`config.mk`:
```
export PLATFORM = ihp-sg13g2
export DESIGN_NAME = spi_load_ctrl
export DESIGN_NICKNAME = d
export VERILOG_FILES = /design/src/rtl/spi_load_ctrl.sv
export SDC_FILE = /design/constraint.sdc
export NUM_CORES = 1
export LEC_CHECK = 0
export CAP_MARGIN = 15
export CORE_UTILIZATION = 50
export CTS_CLUSTER_DIAMETER = 40
export DETAILED_ROUTE_END_ITERATION = 10
export DONT_BUFFER_PORTS = 1
export GPL_TIMING_DRIVEN = 0
export PLACE_DENSITY = 0.78
export SLEW_MARGIN = 10
export SYNTH_ARGS = -nofsm -noshare
export SYNTH_HDL_FRONTEND = slang
export SYNTH_SLANG_ARGS = --single-unit
```
`constraint.sdc`:
```
create_clock -name clk -period 1.32 [get_ports clk]
set_clock_uncertainty 0.05 [all_clocks]
set_input_delay 0.33 -clock clk [delete_from_list [all_inputs] [get_ports clk]]
set_output_delay 0.33 -clock clk [all_outputs]
set_load 0.02 [all_outputs]
```
`src/rtl/spi_load_ctrl.sv`:
```
// Serial loader that writes 12-bit SPI frames (8-bit data + 4-bit address) into
// the I or D memory. Optional readback of D memory over miso when SPI_READBACK_EN is defined.
module spi_load_ctrl (
  input  logic       clk,
  input  logic       rst,
  input  logic       csi_n_in,
  input  logic       csd_n_in,
  input  logic       mosi_in,
  input  logic       proc_busy_in,
  input  logic [7:0] rd_data_in,
  output logic       wr_en_out,
  output logic       wr_icache_out,
  output logic       wr_dcache_out,
  output logic [3:0] wr_addr_out,
  output logic [7:0] wr_data_out,
  output logic [3:0] rd_addr_out,
  output logic       miso_out,
  output logic       busy_out,
  output logic       frame_err_out
);

  localparam logic [1:0] SEL_RD   = 2'b00;
  localparam logic [1:0] SEL_I    = 2'b01;
  localparam logic [1:0] SEL_D    = 2'b10;
  localparam logic [1:0] SEL_NONE = 2'b11;

  typedef enum logic [2:0] {
    ST_IDLE   = 3'd0,
    ST_SHIFT  = 3'd1,
    ST_COMMIT = 3'd2,
`ifdef SPI_READBACK_EN
    ST_DRAIN  = 3'd3,
    ST_SEND   = 3'd4
`else
    ST_DRAIN  = 3'd3
`endif
  } state_t;

  state_t      state_r, state_s;
  logic [1:0]  sel_s, tgt_r, tgt_s;
  logic [11:0] sreg_r, sreg_s;
  logic [3:0]  cnt_r, cnt_s;
  logic        err_r, err_s;
  logic        wr_en_r, wr_en_s;
  logic        wr_icache_r, wr_icache_s;
  logic        wr_dcache_r, wr_dcache_s;
  logic [3:0]  wr_addr_r, wr_addr_s;
  logic [7:0]  wr_data_r, wr_data_s;
  logic        busy_r;
  logic        code_ok_s;

  assign sel_s = {csi_n_in, csd_n_in};

`ifdef SPI_READBACK_EN
  logic [3:0] rd_addr_r, rd_addr_s;
  logic       miso_r, miso_s;
  assign code_ok_s   = 1'b1;
  assign rd_addr_out = rd_addr_r;
  assign miso_out    = miso_r;
`else
  logic unused_rd_s;
  assign unused_rd_s = ^rd_data_in;
  // A read request cannot be served in this build, so it is rejected like a busy start.
  assign code_ok_s   = (sel_s != SEL_RD);
  assign rd_addr_out = 4'd0;
  assign miso_out    = 1'b0;
`endif

  // Next-state and next-output logic for the frame FSM.
  always_comb begin
    state_s     = state_r;
    tgt_s       = tgt_r;
    sreg_s      = sreg_r;
    cnt_s       = cnt_r;
    err_s       = err_r;
    wr_en_s     = 1'b0;
    wr_icache_s = 1'b0;
    wr_dcache_s = 1'b0;
    wr_addr_s   = wr_addr_r;
    wr_data_s   = wr_data_r;
`ifdef SPI_READBACK_EN
    rd_addr_s   = rd_addr_r;
    miso_s      = 1'b0;
`endif
    case (state_r)
      ST_IDLE: begin
        if (sel_s == SEL_NONE) begin
          state_s = ST_IDLE;
        end else if (proc_busy_in || !code_ok_s) begin
          err_s   = 1'b1;
          state_s = ST_DRAIN;
        end else begin
          tgt_s   = sel_s;
          sreg_s  = {11'd0, mosi_in};
          cnt_s   = 4'd1;
          err_s   = 1'b0;
          state_s = ST_SHIFT;
        end
      end
      ST_SHIFT: begin
        if (sel_s == SEL_NONE) begin
          if (cnt_r == 4'd12) begin
            // Write strobe is launched here so it is visible during COMMIT.
            wr_en_s     = 1'b1;
            wr_icache_s = (tgt_r == SEL_I);
            wr_dcache_s = (tgt_r == SEL_D);
            wr_addr_s   = sreg_r[3:0];
            wr_data_s   = sreg_r[11:4];
            state_s     = ST_COMMIT;
          end else begin
            err_s   = 1'b1;
            state_s = ST_IDLE;
          end
        end else if (sel_s != tgt_r) begin
          err_s   = 1'b1;
          state_s = ST_DRAIN;
        end else if (cnt_r == 4'd12) begin
          err_s   = 1'b1;
          state_s = ST_DRAIN;
        end else begin
          sreg_s = {sreg_r[10:0], mosi_in};
          cnt_s  = cnt_r + 4'd1;
`ifdef SPI_READBACK_EN
          if ((tgt_r == SEL_RD) && (cnt_r == 4'd3)) begin
            rd_addr_s = {sreg_r[2:0], mosi_in};
            cnt_s     = 4'd0;
            state_s   = ST_SEND;
          end else begin
            state_s = ST_SHIFT;
          end
`else
          state_s = ST_SHIFT;
`endif
        end
      end
      ST_COMMIT: begin
        state_s = ST_IDLE;
      end
      ST_DRAIN: begin
        if (sel_s == SEL_NONE) begin
          state_s = ST_IDLE;
        end else begin
          state_s = ST_DRAIN;
        end
      end
`ifdef SPI_READBACK_EN
      ST_SEND: begin
        if (sel_s == SEL_NONE) begin
          state_s = ST_IDLE;
        end else if (sel_s != tgt_r) begin
          err_s   = 1'b1;
          state_s = ST_DRAIN;
        end else if (cnt_r == 4'd0) begin
          // First SEND cycle: read data for rd_addr_out is valid now.
          miso_s = rd_data_in[7];
          sreg_s = {4'd0, rd_data_in[6:0], 1'b0};
          cnt_s  = 4'd1;
        end else if (cnt_r < 4'd8) begin
          miso_s = sreg_r[7];
          sreg_s = {4'd0, sreg_r[6:0], 1'b0};
          cnt_s  = cnt_r + 4'd1;
        end else begin
          miso_s = 1'b0;
        end
      end
`endif
      default: begin
        state_s = ST_IDLE;
      end
    endcase
  end

  // State register.
  always_ff @(posedge clk) begin
    if (rst) begin
      state_r <= ST_IDLE;
    end else begin
      state_r <= state_s;
    end
  end

  // Datapath and registered outputs.
  always_ff @(posedge clk) begin
    if (rst) begin
      tgt_r       <= SEL_NONE;
      sreg_r      <= 12'd0;
      cnt_r       <= 4'd0;
      err_r       <= 1'b0;
      wr_en_r     <= 1'b0;
      wr_icache_r <= 1'b0;
      wr_dcache_r <= 1'b0;
      wr_addr_r   <= 4'd0;
      wr_data_r   <= 8'd0;
      busy_r      <= 1'b0;
`ifdef SPI_READBACK_EN
      rd_addr_r   <= 4'd0;
      miso_r      <= 1'b0;
`endif
    end else begin
      tgt_r       <= tgt_s;
      sreg_r      <= sreg_s;
      cnt_r       <= cnt_s;
      err_r       <= err_s;
      wr_en_r     <= wr_en_s;
      wr_icache_r <= wr_icache_s;
      wr_dcache_r <= wr_dcache_s;
      wr_addr_r   <= wr_addr_s;
      wr_data_r   <= wr_data_s;
      busy_r      <= (state_s != ST_IDLE);
`ifdef SPI_READBACK_EN
      rd_addr_r   <= rd_addr_s;
      miso_r      <= miso_s;
`endif
    end
  end

  assign wr_en_out     = wr_en_r;
  assign wr_icache_out = wr_icache_r;
  assign wr_dcache_out = wr_dcache_r;
  assign wr_addr_out   = wr_addr_r;
  assign wr_data_out   = wr_data_r;
  assign busy_out      = busy_r;
  assign frame_err_out = err_r;

endmodule

```
==> impl_metrics.yaml <==
critical_path:
  crit_required_ns: 1.36
  startpoint_type: "input pin"
  cp-end-kind: "register"
  crit_path_max_fanout: 8
  worst-endpoint-arrival_ns: 1.31
  path_class: "input pin to register"
sta:
  setup-tns-final_ns: 0
  timing.fmax_mhz: 784
  period_needed_ns: 1.27
  tightest_slew_ns: 0.520
  rsz0062_at_grt: "false"
  slew_violations: 0
  drv_fanout: 0
  hold_ws_ns: 0.177
  hold_viol_final: 0
  maxSlewHeadroom_pct: 79.2
  finalWorstSetupSlack_ns: 0.0453
  setup_violations: 0
  post-route-period-util_pct: 96.6
routing:
  totalWireLength_mm: 5.73
  vias: 1532
  firstDrtPassIters: 4
  antenna_left: 0
  drtIter0Drc: 93
  drc: 0
  viasPerCell: 5.63
  wl_per_cell_um: 21.1
layout:
  nFillCells: 336
  antenna_cells: 0
  final_common_cell: "tiehi"
  nNetsFinal: 285
  syn_to_final_growth_pct: 19.2
  layout-drive-gt1-share_pct: 12.9
  final_cell_mix: "37 x tiehi, 33 x dfrbpq_1, 32 x a21oi_1, 30 x nand2_1, 24 x nand3_1"
  postLayoutCoreUtil_pct: 61.6
clock_tree:
  clock_latency_ns: 0.22
  cts_made_buffers: 9
  cts_tree: "done"
  cts_num_sinks: 37
  cts.path.max_buffers: 2
  clk_root_buffer_cell: "buf_4"
  clk_pin_slew_worst_paths_ns: 0.04
  htreeDepth: 3
placement:
  dp_hpwl_mm: 4.23
  port_buffers: 0
  pre_cts_ws_ns: -0.388
  gp_congestion: 0.470
floorplan:
  die_height_um: 116
  dieArea_um2: 13500
  start_util_pct: 51.7
  die_w_um: 116
  tap_cells: 0
  io_pins: 36
  std_cell_rows: 21
  coreArea_um2: 6400
run_status:
  status: "completed"
synth:
  synth_area_per_cell_um2: 16.5
  yosys_warnings: 1
  ys_ff_latch: 37
  seq_area_frac_synth_pct: 54.8
  yosysUniqueCellTypes: 30
  synthCells: 200
  synth_area_um2: 3310
  ys.flop_type: "dfrbpq_1"
power:
  p_total_mw: 2.21
  p_leak_nw: 171
  powerDensity_nw_per_um2: 560
  vdd_drop_max_v: 0.00461
grt:
  grt_usage_pct: 6.15
  antenna_found_initial: 0
  grt.overflow.total: 0
  grt_pass1_vias: 1558
  grt_max_degree: 9
  grt_pass1_wl_mm: 9.30
worst_hold_path:
  hp-class: "input pin to register"
job:
  max-cap-violations: 0
cells by family after synthesis:
group / after synthesis / share of synthesized area (%)
AO/OA/AOI/OAI: 48 / 13.5
XOR/XNOR: 2 / 0.878
buffers and inverters: 25 / 7.57
flip-flops: 37 / 54.8
multiplexers: 1 / 0.549
other: 2 / 0.439
AND/OR/NAND/NOR: 85 / 22.3
critical path: stages:
cell and delay [ns]:
buf_8 0.05, buf_2 0.12, xnor2_1 0.11, a22oi_1 0.11, buf_2 0.11, nor2_2 0.09
buf_8 0.10, buf_4 0.10, nand3_1 0.08, a21oi_1 0.09
cell type report:
cell class                 count  area (µm²)  share of cell area, %
timing repair buffer          20         172                   4.37
clock buffer                   9         131                   3.31
multi-input combinational    136        1250                   31.7
sequential                    37        1820                   46.2
buffer                        17         207                   5.25
clock inverter                 3        16.3                  0.414
inverter                       8        43.5                   1.10
tie                           42         305                   7.73
per-stage QoR:
step | instances | cell area, µm²
after floorplan | 240 | 3600
after global placement | 240 | 3600
after detailed placement | 251 | 3680
after CTS | 267 | 3860
after global routing | 272 | 3940
final | 272 | 3940
sequential cells by signal (all words and copies together) (netlist names):
signal         cells
busy_out           1
cnt_r              4
frame_err_out      1
sreg_r            12
state_r            2
tgt_r              2
wr_addr_out        4
wr_data_out        8
wr_dcache_out      1
wr_en_out          1
wr_icache_out      1
layer usage:
metal   vias to the layer above  GRT usage [%]  wire (µm)
Metal2                      674           16.2       3070
Metal4                        0              0        178
Metal3                       48           9.28       2480
Metal1                      810              -          -
Metal5                        -              0          0
where the power goes:
group | internal, mW | switching [mW]
Combinational | 0.0551 | 0.0928
Sequential | 1.54 | 0.0216
Clock | 0.256 | 0.244
Total | 1.85 | 0.358
repair_timing:
| action | CTS | global route |
|---|---|---|
| setup endpoints to repair | 18 | 23 |
| pin swaps | 1 | 5 |
| setup buffers | 4 | 5 |
| hold buffers | 0 | 0 |
| gates resized for setup | 5 | 11 |
Yosys cell counts, types with 3 or more instances:
master | number | area [µm²]
a21oi_1 | 32 | 290
buf_1 | 9 | 65.3
buf_8 | 4 | 94.3
dfrbpq_1 | 37 | 1810
inv_1 | 8 | 43.5
nand2_1 | 30 | 218
nand3_1 | 24 | 218
nor2_1 | 10 | 72.6
nor2b_1 | 3 | 27.2
o21ai_1 | 13 | 118
or2_1 | 3 | 27.2
final timing paths:
kind                                from       endpoint  slack (ns)  cells past startpoint
worst min register to register  tgt_r[0]  wr_dcache_out        0.24                      1
worst max register to register  cnt_r[0]      sreg_r[7]        0.06                      7
worst min-delay path             mosi_in      sreg_r[0]        0.18                      2
worst max-delay path            csi_n_in      sreg_r[7]        0.05                     10
Note: power is estimated with default switching activity, not from simulation.
